This design was run with a modified .lib file in place of the original IHP SG13G2 PDK's. Gate delays, capacitances and power were changed (see the excerpt below), so these are not the results of the original IHP SG13G2. The PDK's .lef, .gds and wire RC files are unchanged.

--- src/rtl/adder_sched_pkg.sv ---
// Shared types and constants for the word-serial two-requester adder.
package adder_sched_pkg;

  localparam int unsigned WORD_W        = 16;
  localparam int unsigned WORDS_MAX_DEF = 4;
  localparam int unsigned LEN_W         = 2;

  typedef enum logic [1:0] {
    IDLE = 2'd0,
    RUN  = 2'd1,
    DONE = 2'd2
  } state_t;

  // Limit a requested word count (minus one) to what the instance can hold.
  function automatic logic [LEN_W-1:0] clamp_len(input logic [LEN_W-1:0] len,
                                                 input int unsigned      words_max);
    logic [LEN_W-1:0] lim;
    lim = LEN_W'(words_max - 1);
    return (len > lim) ? lim : len;
  endfunction

endpackage

--- src/rtl/adder_sched_ripple.sv ---
// Single 16-bit ripple-carry adder, the only arithmetic unit of the scheduler.
module sixteenbit_ripple
  import adder_sched_pkg::*;
(
  input  logic [WORD_W-1:0] a,
  input  logic [WORD_W-1:0] b,
  input  logic              cin,
  output logic [WORD_W-1:0] sum_c,
  output logic              cout_c
);

  logic [WORD_W:0] carry;

  assign carry[0] = cin;

  for (genvar i = 0; i < WORD_W; i++) begin : g_fa
    assign sum_c[i]     = a[i] ^ b[i] ^ carry[i];
    assign carry[i + 1] = (a[i] & b[i]) | (carry[i] & (a[i] ^ b[i]));
  end

  assign cout_c = carry[WORD_W];

endmodule

--- src/rtl/adder_sched.sv ---
// Two-requester multi-word adder: round-robin grant, then one 16-bit word per
// cycle through a shared ripple adder, result held until the consumer takes it.
module adder_sched
  import adder_sched_pkg::*;
#(
  parameter int unsigned WORDS_MAX = WORDS_MAX_DEF
) (
  input  logic                          clk,
  input  logic                          reset,
  input  logic                          req_valid0,
  input  logic                          req_valid1,
  output logic                          req_ready0,
  output logic                          req_ready1,
  input  logic [WORD_W*WORDS_MAX-1:0]   req_x0,
  input  logic [WORD_W*WORDS_MAX-1:0]   req_x1,
  input  logic [WORD_W*WORDS_MAX-1:0]   req_y0,
  input  logic [WORD_W*WORDS_MAX-1:0]   req_y1,
  input  logic [LEN_W-1:0]              req_len0,
  input  logic [LEN_W-1:0]              req_len1,
  input  logic                          req_cin0,
  input  logic                          req_cin1,
  output logic                          rsp_valid,
  input  logic                          rsp_ready,
  output logic                          rsp_id,
  output logic [WORD_W*WORDS_MAX-1:0]   rsp_sum,
  output logic                          rsp_cout
);

  localparam int unsigned IDX_W = (WORDS_MAX > 1) ? $clog2(WORDS_MAX) : 1;

  state_t state_q, state_d;

  logic                             last_q;
  logic                             grant0_c, grant1_c, accept_c, sel_c;
  logic [WORDS_MAX-1:0][WORD_W-1:0] x_q, y_q, sum_q;
  logic [IDX_W-1:0]                 k_q, len_q;
  logic                             cin_q, carry_q, cout_q, id_q, valid_q;
  logic [WORD_W-1:0]                add_sum_c;
  logic                             add_cin_c, add_cout_c;
  logic                             last_word_c;

  // Round-robin arbitration; a tie goes to the requester not granted last.
  always_comb begin
    grant0_c = 1'b0;
    grant1_c = 1'b0;
    if ((state_q == IDLE) && !reset) begin
      if (req_valid0 && req_valid1) begin
        grant0_c = last_q;
        grant1_c = !last_q;
      end else begin
        grant0_c = req_valid0;
        grant1_c = req_valid1;
      end
    end
  end

  assign accept_c    = grant0_c | grant1_c;
  assign sel_c       = grant1_c;
  assign req_ready0  = grant0_c;
  assign req_ready1  = grant1_c;
  assign last_word_c = (k_q == len_q);

  // Word 0 takes the requester's carry-in; later words chain the stored carry.
  assign add_cin_c = (k_q == '0) ? cin_q : carry_q;

  sixteenbit_ripple u_add (
    .a      (x_q[k_q]),
    .b      (y_q[k_q]),
    .cin    (add_cin_c),
    .sum_c  (add_sum_c),
    .cout_c (add_cout_c)
  );

  always_ff @(posedge clk) begin
    if (reset) state_q <= IDLE;
    else       state_q <= state_d;
  end

  always_comb begin
    state_d = state_q;
    unique case (state_q)
      IDLE:    if (accept_c)    state_d = RUN;
      RUN:     if (last_word_c) state_d = DONE;
      DONE:    if (rsp_ready)   state_d = IDLE;
      default:                  state_d = IDLE;
    endcase
  end

  // Operand capture, per-word accumulation and response registers.
  always_ff @(posedge clk) begin
    if (reset) begin
      last_q  <= 1'b1;
      id_q    <= 1'b0;
      x_q     <= '0;
      y_q     <= '0;
      cin_q   <= 1'b0;
      len_q   <= '0;
      k_q     <= '0;
      carry_q <= 1'b0;
      sum_q   <= '0;
      cout_q  <= 1'b0;
      valid_q <= 1'b0;
    end else begin
      valid_q <= (state_d == DONE);
      if (accept_c) begin
        last_q  <= sel_c;
        id_q    <= sel_c;
        x_q     <= sel_c ? req_x1 : req_x0;
        y_q     <= sel_c ? req_y1 : req_y0;
        cin_q   <= sel_c ? req_cin1 : req_cin0;
        len_q   <= IDX_W'(clamp_len(sel_c ? req_len1 : req_len0, WORDS_MAX));
        k_q     <= '0;
        carry_q <= 1'b0;
        sum_q   <= '0;
        cout_q  <= 1'b0;
      end
      if (state_q == RUN) begin
        sum_q[k_q] <= add_sum_c;
        carry_q    <= add_cout_c;
        if (last_word_c) cout_q <= add_cout_c;
        else             k_q    <= k_q + IDX_W'(1);
      end
    end
  end

  assign rsp_valid = valid_q;
  assign rsp_id    = id_q;
  assign rsp_sum   = sum_q;
  assign rsp_cout  = cout_q;

endmodule

--- config.mk ---
export PLATFORM = ihp-sg13g2
export DESIGN_NAME = adder_sched
export DESIGN_NICKNAME = d
export VERILOG_FILES = /design/src/rtl/adder_sched_pkg.sv /design/src/rtl/adder_sched_ripple.sv /design/src/rtl/adder_sched.sv
export SDC_FILE = /design/constraint.sdc
export NUM_CORES = 1
export LEC_CHECK = 0
export BUFFER_PORTS_ARGS = -buffer_cell sg13g2_buf_2
export CORE_MARGIN = 20
export CORE_UTILIZATION = 35
export CTS_BUF_LIST = sg13g2_buf_16
export DETAILED_ROUTE_END_ITERATION = 10
export LIB_FILES = /design/modified/sg13g2_stdcell_typ_1p20V_25C.lib
export MAX_ROUTING_LAYER = Metal4
export SLEW_MARGIN = 10
export SYNTH_ARGS = -nofsm -noshare
export SYNTH_HDL_FRONTEND = slang
export SYNTH_SLANG_ARGS = --single-unit
--- constraint.sdc ---
create_clock -name clk -period 2.2 [get_ports clk]
set_clock_uncertainty 0.05 [all_clocks]
set_input_delay 0.44 -clock clk [delete_from_list [all_inputs] [get_ports clk]]
set_output_delay 0.44 -clock clk [all_outputs]
set_load 0.03 [all_outputs]
--- ihp-sg13g2_excerpts/config.mk ---
# Some lines of ihp-sg13g2/config.mk
# A value set with ?= is a default, which the design's own settings replace.
export DONT_USE_CELLS += \
sg13g2_lgcp_1 \
sg13g2_sighold \
sg13g2_slgcp_1 \
sg13g2_dfrbp_2
export IO_PLACER_V ?= Metal2
export IO_PLACER_H ?= Metal3
export CORE_MARGIN ?= 17.5
export PLACE_DENSITY ?= 0.65
export MIN_ROUTING_LAYER    ?= Metal2
export MAX_ROUTING_LAYER    ?= Metal5
--- ihp-sg13g2_excerpts/tech.lef ---
# Some lines of ihp-sg13g2/lef/sg13g2_tech.lef
LAYER Metal1
  TYPE ROUTING ;
  DIRECTION HORIZONTAL ;
  PITCH 0.42 ;
  WIDTH 0.16 ;
END Metal1
LAYER Metal2
  TYPE ROUTING ;
  DIRECTION VERTICAL ;
  PITCH 0.48 ;
  WIDTH 0.20 ;
END Metal2
LAYER Metal3
  TYPE ROUTING ;
  DIRECTION HORIZONTAL ;
  PITCH 0.42 ;
  WIDTH 0.20 ;
END Metal3
LAYER Metal4
  TYPE ROUTING ;
  DIRECTION VERTICAL ;
  PITCH 0.48 ;
  WIDTH 0.20 ;
END Metal4
LAYER Metal5
  TYPE ROUTING ;
  DIRECTION HORIZONTAL ;
  PITCH 0.42 ;
  WIDTH 0.20 ;
END Metal5
# Some lines of ihp-sg13g2/lef/sg13g2_stdcell.lef
SITE CoreSite
  CLASS CORE ;
  SIZE 0.48 BY 3.78 ;
END CoreSite
--- ihp-sg13g2_excerpts/setRC.tcl ---
# Some lines of ihp-sg13g2/setRC.tcl
# kohm/um and pF/um, for estimates until the routed wires are extracted.
set_layer_rc -layer Metal2 -resistance 2.53519E-03 -capacitance 1.69121E-04
set_layer_rc -layer Metal3 -resistance 1.54329E-03 -capacitance 1.82832E-04
set_layer_rc -layer Metal4 -resistance 6.31424E-04 -capacitance 1.66454E-04
set_layer_rc -layer Metal5 -resistance 6.84051E-04 -capacitance 8.57431E-05
set_wire_rc -signal -resistance 2.07259E-03 -capacitance 1.73072E-04
set_wire_rc -clock -resistance 2.48603E-03 -capacitance 1.44812E-04
--- ihp-sg13g2_excerpts/modified/cells.lib ---
/* modified .lib: these are not the original PDK's values */
/* Excerpt of the modified library that the flow read. Cells: for some kinds of gate, the type with
   the most instances after synthesis of the first run. It also covers part of the worst setup path
   after layout of the first run. Some of that path's arcs have their delay table, with only the
   index points near the path's slews and loads. Where several tables fit an arc's edges, the
   slowest sets its delay; tables that set no delay on this path are left out. Further tables are
   examples, with their first few index points only. Other cells, attributes and tables are omitted.
   */
/* /design/modified/sg13g2_stdcell_typ_1p20V_25C.lib (modified) */
library (sg13g2_stdcell_typ_1p20V_25C) {
  delay_model : table_lookup;
  capacitive_load_unit (1,pf);
  leakage_power_unit : "1pW";
  time_unit : "1ns";
  voltage_unit : "1V";
  input_threshold_pct_fall : 50;
  input_threshold_pct_rise : 50;
  nom_voltage : 1.2;
  output_threshold_pct_fall : 50;
  output_threshold_pct_rise : 50;
  slew_lower_threshold_pct_fall : 20;
  slew_lower_threshold_pct_rise : 20;
  slew_upper_threshold_pct_fall : 80;
  slew_upper_threshold_pct_rise : 80;
  power_lut_template (POWER_7x7ds1) {
    variable_1 : input_transition_time;
    variable_2 : total_output_net_capacitance;
  }
  lu_table_template (TIMING_DELAY_7x7ds1) {
    variable_1 : input_net_transition;
    variable_2 : total_output_net_capacitance;
  }
  power_lut_template (passive_POWER_7x1ds1) {
    variable_1 : input_transition_time;
  }
  cell (sg13g2_a22oi_1) {
    area : 10.8486;
    cell_leakage_power : 186.079;
    pin (Y) {
      direction : "output";
      function : "!((A1*A2)+(B1*B2))";
      max_capacitance : 0.3;
      timing () {
        related_pin : "A1";
        timing_sense : negative_unate;
        timing_type : combinational;
        when : "(A2 * B1)";
        cell_fall (TIMING_DELAY_7x7ds1) {
          index_1 ("0.0186, 0.0966");
          index_2 ("0.001, 0.0234");
          values ( \
            "0.0462684, 0.145257", \
            "0.0791296, 0.188977" \
          );
        }
      }
    }
    pin (A1) {
      direction : "input";
      capacitance : 0.00360019;
    }
    pin (A2) {
      direction : "input";
      capacitance : 0.003591;
    }
    pin (B1) {
      direction : "input";
      capacitance : 0.00352393;
    }
    pin (B2) {
      direction : "input";
      capacitance : 0.00349785;
    }
  }
  cell (sg13g2_and2_1) {
    area : 9.072;
    cell_leakage_power : 253.202;
    pin (X) {
      direction : "output";
      function : "(A*B)";
      max_capacitance : 0.3;
      timing () {
        related_pin : "A";
        timing_sense : positive_unate;
        timing_type : combinational;
        cell_fall (TIMING_DELAY_7x7ds1) {
          index_1 ("0.0186, 0.0966");
          index_2 ("0.001, 0.0234");
          values ( \
            "0.0552529, 0.110052", \
            "0.0881388, 0.144304" \
          );
        }
      }
    }
    pin (A) {
      direction : "input";
      capacitance : 0.00274596;
    }
    pin (B) {
      direction : "input";
      capacitance : 0.00273901;
    }
  }
  cell (sg13g2_buf_1) {
    area : 7.2576;
    cell_leakage_power : 177.61;
    pin (X) {
      direction : "output";
      function : "A";
      max_capacitance : 0.3;
      timing () {
        related_pin : "A";
        timing_sense : positive_unate;
        timing_type : combinational;
        cell_rise (TIMING_DELAY_7x7ds1) {
          index_1 ("0.0186, 0.0966, 0.174, 0.3294");
          index_2 ("0.001, 0.0234");
          values ( \
            "0.0501979, 0.116468", \
            "0.083804, 0.15072", \
            "0.104826, 0.172487", \
            "0.134237, 0.204731" \
          );
        }
      }
    }
    pin (A) {
      direction : "input";
      capacitance : 0.00208232;
    }
  }
  cell (sg13g2_dfrbpq_1) {
    area : 48.9888;
    cell_leakage_power : 913.824;
    pin (Q) {
      direction : "output";
      function : "IQ";
      max_capacitance : 0.3;
    }
    pin (CLK) {
      direction : "input";
      capacitance : 0.00249271;
      internal_power () {
        rise_power (passive_POWER_7x1ds1) {
          index_1 ("0.0186, 0.0966");
          values ( \
            "0.00905838, 0.00874161" \
          );
        }
      }
    }
    pin (D) {
      direction : "input";
      capacitance : 0.00127766;
    }
    pin (RESET_B) {
      direction : "input";
      capacitance : 0.00457799;
    }
    ff (IQ,IQN) {
      clear : "RESET_B'";
      clocked_on : "CLK";
      next_state : "D";
    }
  }
  cell (sg13g2_dfrbpq_2) {
    area : 50.8032;
    pin (Q) {
      direction : "output";
      function : "IQ";
      max_capacitance : 0.6;
      timing () {
        related_pin : "CLK";
        timing_sense : non_unate;
        timing_type : rising_edge;
        cell_fall (TIMING_DELAY_7x7ds1) {
          index_1 ("0.0186, 0.0966");
          index_2 ("0.001, 0.0468");
          values ( \
            "0.260202, 0.357504", \
            "0.318822, 0.416011" \
          );
        }
      }
    }
    pin (CLK) {
      direction : "input";
      capacitance : 0.00250115;
    }
    pin (D) {
      direction : "input";
      capacitance : 0.00128095;
    }
    pin (RESET_B) {
      direction : "input";
      capacitance : 0.00461765;
    }
    ff (IQ,IQN) {
      clear : "RESET_B'";
      clocked_on : "CLK";
      next_state : "D";
    }
  }
  cell (sg13g2_inv_1) {
    area : 5.4432;
    cell_leakage_power : 78.124;
    pin (Y) {
      direction : "output";
      function : "!(A)";
      max_capacitance : 0.3;
      timing () {
        related_pin : "A";
        timing_sense : negative_unate;
        timing_type : combinational;
        cell_rise (TIMING_DELAY_7x7ds1) {
          index_1 ("0.0186, 0.0966, 0.174");
          index_2 ("0.001, 0.0234, 0.039");
          values ( \
            "0.0246776, 0.101876, 0.153764", \
            "0.0478001, 0.152855, 0.20681", \
            "0.0593512, 0.193236, 0.253484" \
          );
        }
      }
    }
    pin (A) {
      direction : "input";
      capacitance : 0.00372769;
    }
  }
  cell (sg13g2_mux2_1) {
    area : 18.144;
    cell_leakage_power : 416.313;
    pin (X) {
      direction : "output";
      function : "(!S*A0)+(S*A1)";
      max_capacitance : 0.3;
      internal_power () {
        related_pin : "S";
        rise_power (POWER_7x7ds1) {
          index_1 ("0.0186, 0.0966, 0.174");
          index_2 ("0.001, 0.0234");
          values ( \
            "0.00544606, 0.00567442", \
            "0.00539126, 0.00560804", \
            "0.00537254, 0.00554684" \
          );
        }
      }
    }
    pin (A0) {
      direction : "input";
      capacitance : 0.00283616;
    }
    pin (A1) {
      direction : "input";
      capacitance : 0.0029423;
    }
    pin (S) {
      direction : "input";
      capacitance : 0.00515132;
    }
  }
  cell (sg13g2_mux4_1) {
    area : 38.1024;
    pin (X) {
      direction : "output";
      function : "(A0*(!S0*!S1))+(A1*(S0*!S1))+(A2*(!S0*S1))+(A3*(S0*S1))";
      max_capacitance : 0.3;
      timing () {
        related_pin : "S0";
        timing_sense : negative_unate;
        timing_type : combinational;
        when : "(A2 * !A3 * S1)";
        cell_rise (TIMING_DELAY_7x7ds1) {
          index_1 ("0.0186, 0.0966");
          index_2 ("0.001, 0.0234");
          values ( \
            "0.152928, 0.22307", \
            "0.18538, 0.255805" \
          );
        }
      }
    }
    pin (A0) {
      direction : "input";
      capacitance : 0.00283805;
    }
    pin (A1) {
      direction : "input";
      capacitance : 0.00281493;
    }
    pin (A2) {
      direction : "input";
      capacitance : 0.00283667;
    }
    pin (A3) {
      direction : "input";
      capacitance : 0.00289967;
    }
    pin (S0) {
      direction : "input";
      capacitance : 0.00841376;
    }
    pin (S1) {
      direction : "input";
      capacitance : 0.00511841;
    }
  }
  cell (sg13g2_nand2_1) {
    area : 7.2576;
    cell_leakage_power : 132.43;
    pin (Y) {
      direction : "output";
      function : "!(A*B)";
      max_capacitance : 0.3;
      timing () {
        related_pin : "A";
        timing_sense : negative_unate;
        timing_type : combinational;
        cell_rise (TIMING_DELAY_7x7ds1) {
          index_1 ("0.0186, 0.0966");
          index_2 ("0.001, 0.0234, 0.039");
          values ( \
            "0.0222636, 0.0851231, 0.127494", \
            "0.0428315, 0.126923, 0.170805" \
          );
        }
      }
    }
    pin (A) {
      direction : "input";
      capacitance : 0.00259734;
    }
    pin (B) {
      direction : "input";
      capacitance : 0.00268031;
    }
  }
  cell (sg13g2_nor2_1) {
    area : 7.2576;
    cell_leakage_power : 111.947;
    pin (Y) {
      direction : "output";
      function : "!(A+B)";
      max_capacitance : 0.3;
      internal_power () {
        related_pin : "B";
        rise_power (POWER_7x7ds1) {
          index_1 ("0.0186, 0.0966");
          index_2 ("0.001, 0.0234");
          values ( \
            "0.0013741, 0.00163111", \
            "0.00132278, 0.0014753" \
          );
        }
      }
    }
    pin (A) {
      direction : "input";
      capacitance : 0.003588;
    }
    pin (B) {
      direction : "input";
      capacitance : 0.00344449;
    }
  }
  cell (sg13g2_nor4_2) {
    area : 21.7728;
    pin (Y) {
      direction : "output";
      function : "!(A+B+C+D)";
      max_capacitance : 0.6;
      timing () {
        related_pin : "A";
        timing_sense : negative_unate;
        timing_type : combinational;
        cell_rise (TIMING_DELAY_7x7ds1) {
          index_1 ("0.0186, 0.0966");
          index_2 ("0.001, 0.0468, 0.078");
          values ( \
            "0.166806, 0.579171, 0.855741", \
            "0.20499, 0.61818, 0.895743" \
          );
        }
      }
    }
    pin (A) {
      direction : "input";
      capacitance : 0.00679548;
    }
    pin (B) {
      direction : "input";
      capacitance : 0.00674625;
    }
    pin (C) {
      direction : "input";
      capacitance : 0.00669303;
    }
    pin (D) {
      direction : "input";
      capacitance : 0.00653008;
    }
  }
  cell (sg13g2_o21ai_1) {
    area : 9.072;
    cell_leakage_power : 239.35;
    pin (Y) {
      direction : "output";
      function : "!((A1+A2)*B1)";
      max_capacitance : 0.3;
      timing () {
        related_pin : "A2";
        timing_sense : negative_unate;
        timing_type : combinational;
        cell_rise (TIMING_DELAY_7x7ds1) {
          index_1 ("0.0186, 0.0966, 0.174");
          index_2 ("0.001, 0.0234");
          values ( \
            "0.0555596, 0.205546", \
            "0.0835025, 0.239392", \
            "0.103115, 0.272455" \
          );
        }
      }
    }
    pin (A1) {
      direction : "input";
      capacitance : 0.00286582;
    }
    pin (A2) {
      direction : "input";
      capacitance : 0.00283951;
    }
    pin (B1) {
      direction : "input";
      capacitance : 0.00272819;
    }
  }
  cell (sg13g2_or2_1) {
    area : 9.072;
    cell_leakage_power : 214.854;
    pin (X) {
      direction : "output";
      function : "(A+B)";
      max_capacitance : 0.3;
      timing () {
        related_pin : "A";
        timing_sense : positive_unate;
        timing_type : combinational;
        cell_rise (TIMING_DELAY_7x7ds1) {
          index_1 ("0.0186, 0.0966, 0.174");
          index_2 ("0.001, 0.0234");
          values ( \
            "0.0512937, 0.11133", \
            "0.0851127, 0.145625", \
            "0.106922, 0.168226" \
          );
        }
      }
    }
    pin (A) {
      direction : "input";
      capacitance : 0.00318469;
    }
    pin (B) {
      direction : "input";
      capacitance : 0.00296328;
    }
  }
  cell (sg13g2_tiehi) {
    area : 7.2576;
    cell_leakage_power : 72.5826;
    pin (L_HI) {
      direction : "output";
      function : "1";
    }
  }
  cell (sg13g2_xnor2_1) {
    area : 14.5152;
    cell_leakage_power : 327.209;
    pin (Y) {
      direction : "output";
      function : "!(A^B)";
      max_capacitance : 0.3;
      timing () {
        related_pin : "B";
        timing_sense : non_unate;
        timing_type : combinational;
        cell_rise (TIMING_DELAY_7x7ds1) {
          index_1 ("0.0186, 0.0966, 0.174");
          index_2 ("0.001, 0.0234");
          values ( \
            "0.0485542, 0.185616", \
            "0.0777023, 0.22271", \
            "0.0959827, 0.258012" \
          );
        }
      }
    }
    pin (A) {
      direction : "input";
      capacitance : 0.00697102;
    }
    pin (B) {
      direction : "input";
      capacitance : 0.0063095;
    }
  }
}
# results with the modified .lib
; The excerpt's cells in the synthesized netlist of the first run
[synth_cell_usage]
columns = cell_type, n, area_um2
row1 = nor2_1, 345, 2503.9
row2 = dfrbpq_1, 203, 9944.7
row3 = mux2_1, 138, 2503.9
row4 = buf_1, 81, 587.9
row5 = a22oi_1, 51, 553.3
row6 = mux4_1, 31, 1181.2
row7 = nand2_1, 30, 217.7
row8 = o21ai_1, 27, 244.9
row9 = xnor2_1, 23, 333.8
row10 = inv_1, 9, 49.0
row11 = or2_1, 8, 72.6
row12 = and2_1, 7, 63.5
row13 = nor4_2, 1, 21.8
row14 = tiehi, 1, 7.3
row15 = other types (17), 228, 2375.0
row16 = all cells, 1183, 20660.5

; Slew, load and delay along the final worst setup path of the first run
; With extracted wires. A load is pins plus wire; the timer also models wire resistance, so a delay can differ from the table's value at that load.
[layout_path_start]
kind = flip-flop to flip-flop
launch_clock_arrival_ns = 0.2436
[layout_arcs]
columns = cell_type, pins, edges, input_wire_delay_ns, input_slew_ns, load_pF, cell_delay_ns, t_out_ns
row1 = dfrbpq_2, CLK -> Q, rise -> fall, 0.0000, 0.0253, 0.0238, 0.3134, 0.5570
row2 = buf_8, A -> X, fall -> fall, 0.0005, 0.0764, 0.0401, 0.1051, 0.6626
row3 = mux4_1, S0 -> X, fall -> rise, 0.0015, 0.0316, 0.0162, 0.2060, 0.8700
row4 = buf_1, A -> X, rise -> rise, 0.0003, 0.0742, 0.0052, 0.0865, 0.9569
row5 = a22oi_1, A1 -> Y, rise -> fall, 0.0000, 0.0325, 0.0078, 0.0828, 1.0397
row6 = and2_1, A -> X, fall -> fall, 0.0001, 0.0867, 0.0115, 0.1101, 1.1499
row7 = nor4_2, A -> Y, fall -> rise, 0.0001, 0.0449, 0.0115, 0.2744, 1.4245
row8 = buf_1, A -> X, rise -> rise, 0.0002, 0.2332, 0.0067, 0.1336, 1.5583
row9 = a221oi_1, A1 -> Y, rise -> fall, 0.0000, 0.0438, 0.0028, 0.0743, 1.6326
row10 = buf_2, A -> X, fall -> fall, 0.0000, 0.0704, 0.0166, 0.1074, 1.7399
row11 = buf_1, A -> X, fall -> fall, 0.0003, 0.0390, 0.0047, 0.0710, 1.8113
row12 = o21ai_1, A2 -> Y, fall -> rise, 0.0000, 0.0250, 0.0038, 0.0767, 1.8880
row13 = o21ai_1, B1 -> Y, rise -> fall, 0.0000, 0.0771, 0.0076, 0.0743, 1.9623
row14 = xnor2_1, B -> Y, fall -> rise, 0.0001, 0.0666, 0.0061, 0.0986, 2.0610
row15 = buf_2, A -> X, rise -> rise, 0.0001, 0.0921, 0.0195, 0.1212, 2.1822
row16 = a22oi_1, A1 -> Y, rise -> fall, 0.0003, 0.0521, 0.0066, 0.0863, 2.2688
row17 = nor2_1, B -> Y, fall -> rise, 0.0001, 0.0904, 0.0033, 0.1067, 2.3756
[layout_capture]
arrival_time_ns = 2.3757
required_ns = 2.1848
slack_ns = -0.1908

# results with the modified .lib
==> results of run 1 <==
-- synth_stat cells (all sizes together), types with 11 or more instances --
cell type	instances
o21ai	27
nand2	30
xor2	11
nand3	23
buf	95
mux4	31
mux2	138
xnor2	23
dfrbpq	203
nor3	136
a22oi	51
nor2	345
nand2b	14
a21oi	13
-- cells by family (layout without fill, tap and decap cells) --
logic type | after synthesis | count (layout) | share of synthesized area (%)
AO/OA/AOI/OAI | 96 | 96 | 4.82
flip-flops | 203 | 203 | 48.1
other | 1 | 203 | 0.0351
XOR/XNOR | 34 | 34 | 2.39
multiplexers | 169 | 169 | 17.8
buffers and inverters | 104 | 638 | 4.49
AND/OR/NAND/NOR | 576 | 576 | 22.3
-- power groups by stage --
stage	registers [uW]	logic [uW]	clock network, uW
2_1_floorplan	4470	724	0
3_3_place_gp	4530	1250	0
3_5_place_dp	4530	1270	0
4_1_cts	4500	1310	3120
5_1_grt	4520	1490	3250
6_report	4490	1350	3090
-- flip-flops by register name, summed over array words and instances (netlist names) --
signal,flops
rsp_cout,1
cin_q,1
rsp_id,1
len_q,2
carry_q,1
last_q,1
k_q,2
y_q,64
state_q,2
rsp_sum,64
x_q,64
-- path summary, 6_finish.rpt --
kind         slack, ps         from  cells after the start          end
min reg2reg        360  rsp_sum[63]                      2  rsp_sum[63]
max reg2reg       -190       k_q[0]                     16  rsp_sum[60]
min                360  rsp_sum[63]                      2  rsp_sum[63]
max               -190       k_q[0]                     16  rsp_sum[60]
-- what timing repair did --
item / in CTS / in global routing
setup buffers: 21 / 11
endpoints found under the setup margin: 51 / 55
resized for setup: 16 / 30
cloned: 0 / 0
pin swaps: 25 / 29
-- final cells by class --
type	instances	area, um^2	area share, %
Multi-Input combinational cell	875	9870	34.8
Timing Repair Buffer	595	5490	19.4
Tie cell	203	1470	5.20
Inverter	9	49.0	0.173
Sequential cell	203	9950	35.1
Clock buffer	33	1500	5.28
Clock inverter	1	10.9	0.0384
-- critical path, delay by kind of cell, from the launching register on --
kind            cells  cell delay (ps)
simple gates        3              490
flops               1              310
compound gates      5              390
buf+inv             6              630
xor+xnor            1              100
mux                 1              210
-- metrics by stage --
stage               area, um^2  worst slack, ps
finish                   28300             -191
global route             28300             -337
CTS                      28100             -198
detailed placement       26300             -268
global placement         26300             -202
floorplan                22100             1.13
-- routing by layer --
| layer | vias up | share of wire (%) |
|---|---|---|
| Metal1 | 5548 | - |
| Metal2 | 4698 | 51 |
| Metal3 | 153 | 48 |
| Metal4 | 0 | 1.9 |
| Metal5 | - | 0 |
==> metrics, run 1 <==
vias in the first global route ~11,000; commonest non-fill, non-tap cell in the layout buf_2; largest fanout on the critical path 6; Pwr Density 315 mW/mm^2; Fin. Hold Viols 0; CTS clock-pin slew for the worst setup and hold paths 30 ps; max-fanout violation count 0; Vert. Die Dim 283 um; sequential element share of the synthesized area 48.1%; Avg WL per Cell 30.6 um; Metal4 GRT Util less than 1%; final WL 58,800 um; filler cell count ~3,400; Syn. warnings 1; Metal3 wire len 28,000 um; Worst path slowest cell dfrbpq_2; cell taking the most area after synthesis dfrbpq_1; busiest grt layer Metal2; 1st-pass router iterations 4; Syn Area/Cell 17.5 um^2; Cell variety after synth 31; Layout Area Growth over Synthesis 37.2%; top post-synthesis cells by area dfrbpq_1 48%, mux2_1 12%, nor2_1 12%; CTS max path bufs 3; crit-path max cell delay approximately 310 ps; sw frac approximately 22%; CTS tree done; PnR worst setup slack -191 ps; power share of the combinational group 15.1%; total power 8930 uW; CP endpoint kind flip-flop; Max-cap violations 0; antenna cells 0; RD Place Congestion 0.771; fin crit share 109%; Total Routing Usage GR 12.9%; prevailing post-synth register cell dfrbpq_1; fmax 418 MHz; Via density between 5 and 6; wire length on Metal4 1110 um; setup TNS -5300 ps; Hold Buf Count CTS 0; CP required roughly 2200 ps; Startpoint Class flip-flop; max-slew violations 0; Synth Register Bits 203; Max H-tree Level 2; Metal2 usage a little over a fifth; Via Count 10,400; Rel. slew slack 84.3%; Yosys top cell area share 48.1%; die area around 0.080 mm^2; status complete, but fails checks; Hold Crit Class flip-flop to flip-flop; Initial DRC Count 482; P_sw a little under 2000 uW; Clock power frac between 30% and 40%; Inst Count DP 1,855; antenna violations before repair 0; fin cells about 1,900; Sequential Power Share 50.3%; Initial Util between 30 and 40%; crit-path cells buf_8 -> mux4_1 -> buf_1 -> a22oi_1 -> and2_1 -> nor4_2 -> buf_1 -> a221oi_1 -> buf_2 -> buf_1 -> o21ai_1 -> o21ai_1 -> xnor2_1 -> buf_2 -> a22oi_1 -> nor2_1; worst-margin pin slew 394 ps; post-layout min period between 2000 and 2500 ps; most frequent CP cell buf_1; IO Count 336; largest net degree at the start of global routing 9; most frequent cells in the layout 373 x buf_2, 338 x nor2_1, 203 x tiehi, 202 x dfrbpq_1, 185 x buf_1; failing checks setup timing; Final #Nets 2,185; setup violators final 43; Hold Slack 357 ps; Internal Power 6970 uW; Tap Cells 0; CTS Buf Count 31; Crit path arrival time between 2000 and 2500 ps; cell count after synthesis 1,183; Metal2 Routed Length around 30,000 um; IO buf count 335; # clock sinks roughly 200; total congestion overflow 0; first-pass GRT wire length 84,900 um; crit path kind flip-flop to flip-flop; Metal3 Resource Use GR between 15 and 20%; Leak 2.65 uW; worst vdd ir 0.00845 V; clock root buffer buf_16; fin util 49.1%; core footprint between 0.05 and 0.06 mm^2; Worst-Skew Late Latency 250 ps; DPL Wire Length approximately 50,000 um; share of layout cells above drive strength 1 24.6%; RSZ-0062 raised after global routing true; ANT nets after route 0; drt drc 0; die width 283 um; Post-Synthesis Cell Area 0.0207 mm^2; Rows between 60 and 70
Note: power is estimated with default switching activity, not from simulation.
==> run 2, diff against run 1 <==
--- a/config.mk
+++ b/config.mk
@@ -5,7 +5,9 @@
 export SDC_FILE = /design/constraint.sdc
 export NUM_CORES = 1
 export LEC_CHECK = 0
+export ABC_AREA = 1
 export BUFFER_PORTS_ARGS = -buffer_cell sg13g2_buf_2
+export CORE_ASPECT_RATIO = 0.5
 export CORE_MARGIN = 20
 export CORE_UTILIZATION = 35
 export CTS_BUF_LIST = sg13g2_buf_16
# results with the modified .lib
==> run 2 against run 1 <==
  * Critical endpoint is now rsp_sum[63]
  * Clock power about the same
  * Fmax down 12%
  * Largest cell class unchanged
  * Flip-flop and latch count unchanged
  * Non-clock buffer count up 51
  * The flow still finishes with violations (setup timing)
  * Power up 2.3%
  * Clock-buffer cell count unchanged
  * Combinational power up 9%
  * Die area down 3.1%
==> metrics, run 2 <==
status complete, but fails checks; failing checks setup timing; crit path kind flip-flop to flip-flop; fin util roughly 51%; Rows between 40 and 50; area occupied by multi-input gates 0.00885 mm^2; most frequent cells in the layout 364 x buf_2, 271 x o21ai_1, 260 x buf_1, 252 x nand2_1, 203 x tiehi; fin crit share 124%; Avg WL per Cell ~29 um; 1st-pass router iterations 5; RSZ-0062 raised after global routing true; filler cell count 3,207; FF+latch area 0.00995 mm^2; final WL 59,500 um; setup TNS -14,630 ps; Via density ~5.4; Layout Area Growth over Synthesis 41.6%; max-slew violations 0; CP required between 2000 and 2500 ps; max-fanout violation count 0; clock root buffer buf_16; dpl ws -551 ps; prevailing post-synth register cell dfrbpq_1; drt drc 0; sequential element share of the synthesized area 50.8%; Worst-Skew Late Latency 250 ps; Synth Register Bits 203; Post-Synthesis Cell Area 0.0196 mm^2; largest fanout on the critical path 7; PnR worst setup slack -527 ps; DPL Wire Length around 50,000 um; r2r startpoint k_q[1]; Hold Crit Class primary input to flip-flop; Initial DRC Count 589; post-layout min period 2730 ps; vias in the first global route around 12,000; largest net degree at the start of global routing 9; count leader, synth nand2_1; Syn Area/Cell about 15 um^2; Rel. slew slack 81.4%; Initial Util 36.0%; # clock sinks a little over 200; IO Count 336; Hold Crit Start req_y1[41]; Via Count ~11,000; Cell variety after synth 24; Crit path arrival time roughly 2700 ps; commonest non-fill, non-tap cell in the layout buf_2; Leak 2.42 uW; crit-path max cell delay 300 ps; top post-synthesis cells by area dfrbpq_1 51%, o21ai_1 13%, nand2_1 11%; total congestion overflow 0; Max H-tree Level 2; most frequent CP cell nand2_2; IO buf count around 340; first-pass GRT wire length between 80,000 and 90,000 um; Tap Cells 0; Fin. Hold Viols 0; Yosys top cell area share 50.8%; CTS tree done; ANT nets after route 0; worst-margin pin slew 467 ps; share of layout cells above drive strength 1 25.7%; CTS Buf Count 31; Post-DP Area 0.0256 mm^2; total power a little over 9000 uW; Syn. warnings 1; cell count after synthesis 1,302; Startpoint Class flip-flop; antenna cells 0; Total Routing Usage GR between 10% and 20%; Pwr Density 330 mW/mm^2; core footprint 0.0543 mm^2; CTS clock-pin slew for the worst setup and hold paths approximately 30 ps; Vert. Die Dim 207 um; fmax between 300 and 400 MHz; worst vdd ir 0.00641 V; Worst Setup SP k_q[1]; CTS max path bufs 3; setup violators final 41; Max-cap violations 0; die area about 0.078 mm^2; Worst path slowest cell dfrbpq_2; RD Place Congestion 0.629; die width ~370 um; Synth top cells by count 297 x nand2_1, 271 x o21ai_1, 203 x dfrbpq_1, 181 x a21oi_1, 96 x buf_1; antenna violations before repair 0; Final #Nets about 2,300; CP endpoint kind flip-flop; cell area after layout 0.0277 mm^2; cell taking the most area after synthesis dfrbpq_1
==> run 2: worst paths after layout <==
check                              endpoint  slack [ps]  cells past startpoint
worst min register to register       rsp_id         370                      2
worst max-delay path            rsp_sum[63]        -530                     37
worst min-delay path                y_q[41]         340                      3
worst max register to register  rsp_sum[63]        -530                     37
==> run 2: metrics by stage <==
stage	hold slack, ps	instances
2_1_floorplan	368	1504
3_3_place_gp	364	2018
3_5_place_dp	362	2018
4_1_cts	306	2096
5_1_grt	314	2081
6_report	341	2081
==> run 2: timing repair <==
| item | in CTS | in global routing |
|---|---|---|
| setup buffers | 51 | 14 |
| hold buffers | 0 | 0 |
| pin swaps | 29 | 30 |
| setup endpoints to repair | 42 | 59 |
| resized for setup | 43 | 52 |
==> run 2: layout make-up <==
| class | count | share of cell area (%) |
|---|---|---|
| repair buffers | 646 | 20.4 |
| clock inverters | 1 | 0.0393 |
| tie cells | 203 | 5.32 |
| multi-input cells | 951 | 31.9 |
| inverters | 44 | 0.989 |
| clock buffers | 33 | 5.40 |
| flip-flops and latches | 203 | 35.9 |
==> run 2: critical path, delay by kind of cell (launching register included) <==
| kind | cells | cell delay (ps) |
|---|---|---|
| flip-flops | 1 | 300 |
| AO/OA/AOI/OAI | 2 | 120 |
| AND/OR/NAND/NOR | 30 | 1580 |
| buffers and inverters | 5 | 460 |
==> run 2: power breakdown <==
| part | total (uW) | switching, uW | internal (uW) |
|---|---|---|---|
| registers | 4560 | 139 | 4420 |
| clock network | 3110 | 1070 | 2030 |
| logic | 1470 | 925 | 546 |
==> run 2: cells by family after synthesis <==
| kind of cell | count (synthesis) | synth area share [%] |
|---|---|---|
| other cells | 1 | 0.0371 |
| simple gates | 428 | 17.4 |
| xor+xnor | 31 | 2.30 |
| compound gates | 491 | 23.9 |
| flops | 203 | 50.8 |
| buf+inv | 147 | 5.53 |
| mux | 1 | 0.0927 |
==> run 2: metal layers <==
metal,vias to the layer above,wire length (um),GRT usage (%)
Metal1,5949,-,-
Metal2,5012,34200,25.4
Metal3,260,23500,14.4
Metal4,0,1840,0.166
Metal5,-,0,-
==> run 3, diff against run 2 <==
--- a/config.mk
+++ b/config.mk
@@ -7,7 +7,6 @@
 export LEC_CHECK = 0
 export ABC_AREA = 1
 export BUFFER_PORTS_ARGS = -buffer_cell sg13g2_buf_2
-export CORE_ASPECT_RATIO = 0.5
 export CORE_MARGIN = 20
 export CORE_UTILIZATION = 35
 export CTS_BUF_LIST = sg13g2_buf_16
# results with the modified .lib
==> run 3 against run 2 <==
  * The run still ends with setup timing unresolved
  * Die area fell by 1.5%
  * Sequential power about the same
  * Core utilization down 0.67 points
  * Cell count is 0.91% lower
  * Critical path type unchanged
  * Critical endpoint is now rsp_sum[29]
  * Largest cell class unchanged
  * Largest power group unchanged
==> metrics, run 3 (synthesis results as in run 2) <==
Max H-tree Level 2; CTS Buf Count 31; total congestion overflow 0; crit path kind flip-flop to flip-flop; Metal3 wire len 28,300 um; wire length on Metal4 3040 um; fmax about 370 MHz; ANT nets after route 0; PnR worst setup slack -523 ps; Crit path buffers/inverters 3; worst-margin pin slew 451 ps; max-slew violations 0; total power around 9100 uW; Hold Slack 342 ps; CTS max path bufs 3; worst vdd ir 0.00841 V; antenna cells 0; largest net degree at the start of global routing 9; Tap Cells 0; Via density 5.55; RD Place Congestion 0.763; Hold Crit Class primary input to flip-flop; Worst path slowest cell dfrbpq_2; Crit path arrival time ~2700 ps; Pwr Density 330 mW/mm^2; share of layout cells above drive strength 1 24.4%; core footprint 0.0545 mm^2; CTS tree done; 1st-pass router iterations 5; Final #Nets 2,328; # clock sinks slightly above 200; failing checks setup timing; Fin. Hold Viols 0; post-layout min period roughly 2700 ps; commonest non-fill, non-tap cell in the layout buf_2; Layout Area Growth over Synthesis 40.2%; Leak around 2.5 uW; CTS clock-pin slew for the worst setup and hold paths approximately 30 ps; Total Routing Usage GR 13.9%; DPL Wire Length 50,800 um; CP required 2190 ps; Avg WL per Cell 29.3 um; Hold Buf Count CTS 0; setup violators final 42; crit-path max cell delay ~310 ps; family with the most delay on the worst path simple AND/OR/NAND/NOR gates; final WL 60,500 um; Via Count 11,400; Initial DRC Count 567; Vert. Die Dim about 280 um; clock root buffer buf_16; antenna violations before repair 0; largest fanout on the critical path 7; max-fanout violation count 0; status complete, but fails checks; CP endpoint kind flip-flop; die area 0.0764 mm^2; Rows 61; Metal2 Routed Length slightly below 30,000 um; Worst-Skew Late Latency roughly 250 ps; first-pass GRT wire length 86,900 um; Rel. slew slack 82.0%; cell area after layout ~0.027 mm^2; RSZ-0062 raised after global routing true; die width 276 um; vias in the first global route 11,800; Initial Util between 30% and 40%; fin crit share 124%; Startpoint Class flip-flop; IO buf count 335; most frequent CP cell nand2_2; IO Count 336; drt drc 0; Max-cap violations 0; most frequent cells in the layout 356 x buf_2, 271 x o21ai_1, 262 x nand2_1, 251 x buf_1, 203 x tiehi; filler cell count 3,209; Post-DP Area 0.0255 mm^2
## run 3: cell count changes in the layout (fill, tap and decap cells not counted)
cell / before / now
dfrbpq_2: 2 / 1
a21oi_2: 26 / 16
nand2_2: 76 / 66
buf_8: 17 / 14
a21oi_1: 155 / 165
buf_4: 5 / 6
dfrbpq_1: 201 / 202
buf_1: 260 / 251
buf_2: 364 / 356
nand2_1: 252 / 262
## run 3: cell type report
cell class / instances / area, um^2 / area share [%]
inverters: 44 / 274 / 0.999
flip-flops and latches: 203 / 9950 / 36.3
repair buffers: 627 / 5470 / 19.9
multi-input cells: 951 / 8760 / 31.9
tie cells: 203 / 1470 / 5.37
clock inverters: 1 / 10.9 / 0.0397
clock buffers: 33 / 1500 / 5.46
## run 3: final timing paths
path	startpoint	end	cells after the start	slack [ps]
setup / recovery	k_q[0]	rsp_sum[29]	35	-520
hold / removal	req_x1[37]	x_q[37]	3	340
setup reg to reg	k_q[0]	rsp_sum[29]	35	-520
hold reg to reg	rsp_sum[58]	rsp_sum[58]	2	370
## run 3: layer usage
layer   global-route usage [%]  part of all wire (%)  up-vias
Metal1                       -                     -     5933
Metal2                    23.6                    48     5190
Metal3                    16.8                    47      324
Metal4                   0.533                   5.0        0
Metal5                       -                     0        -
## run 3: through the flow
stage	instances	util [%]	worst slack, ps	TNS [ps]
2_1_floorplan	1504	-	-329	-5080
3_3_place_gp	2007	46.8	-348	-7240
3_5_place_dp	2007	46.8	-451	-10440
4_1_cts	2066	50.1	-409	-10100
5_1_grt	2062	50.4	-706	-20060
6_report	2062	50.4	-523	-12980
## run 3: repair_timing
action                     4_1_cts  5_1_grt
setup endpoints to repair       38       56
setup buffers                   34       12
resized for setup               33       28
pin swaps                       24       19
## run 3: where the power goes
group | internal (uW) | switching (uW) | total, uW
combinational | 516 | 885 | 1400
clock | 2030 | 1060 | 3090
sequential | 4420 | 142 | 4560
total | 6960 | 2090 | 9060
## run 3: worst reg2reg max path, delay by kind of cell (launching register included)
family	cells	stage delay, ps
xor+xnor	1	200
buf+inv	3	290
simple gates	28	1400
compound gates	3	250
flops	1	310
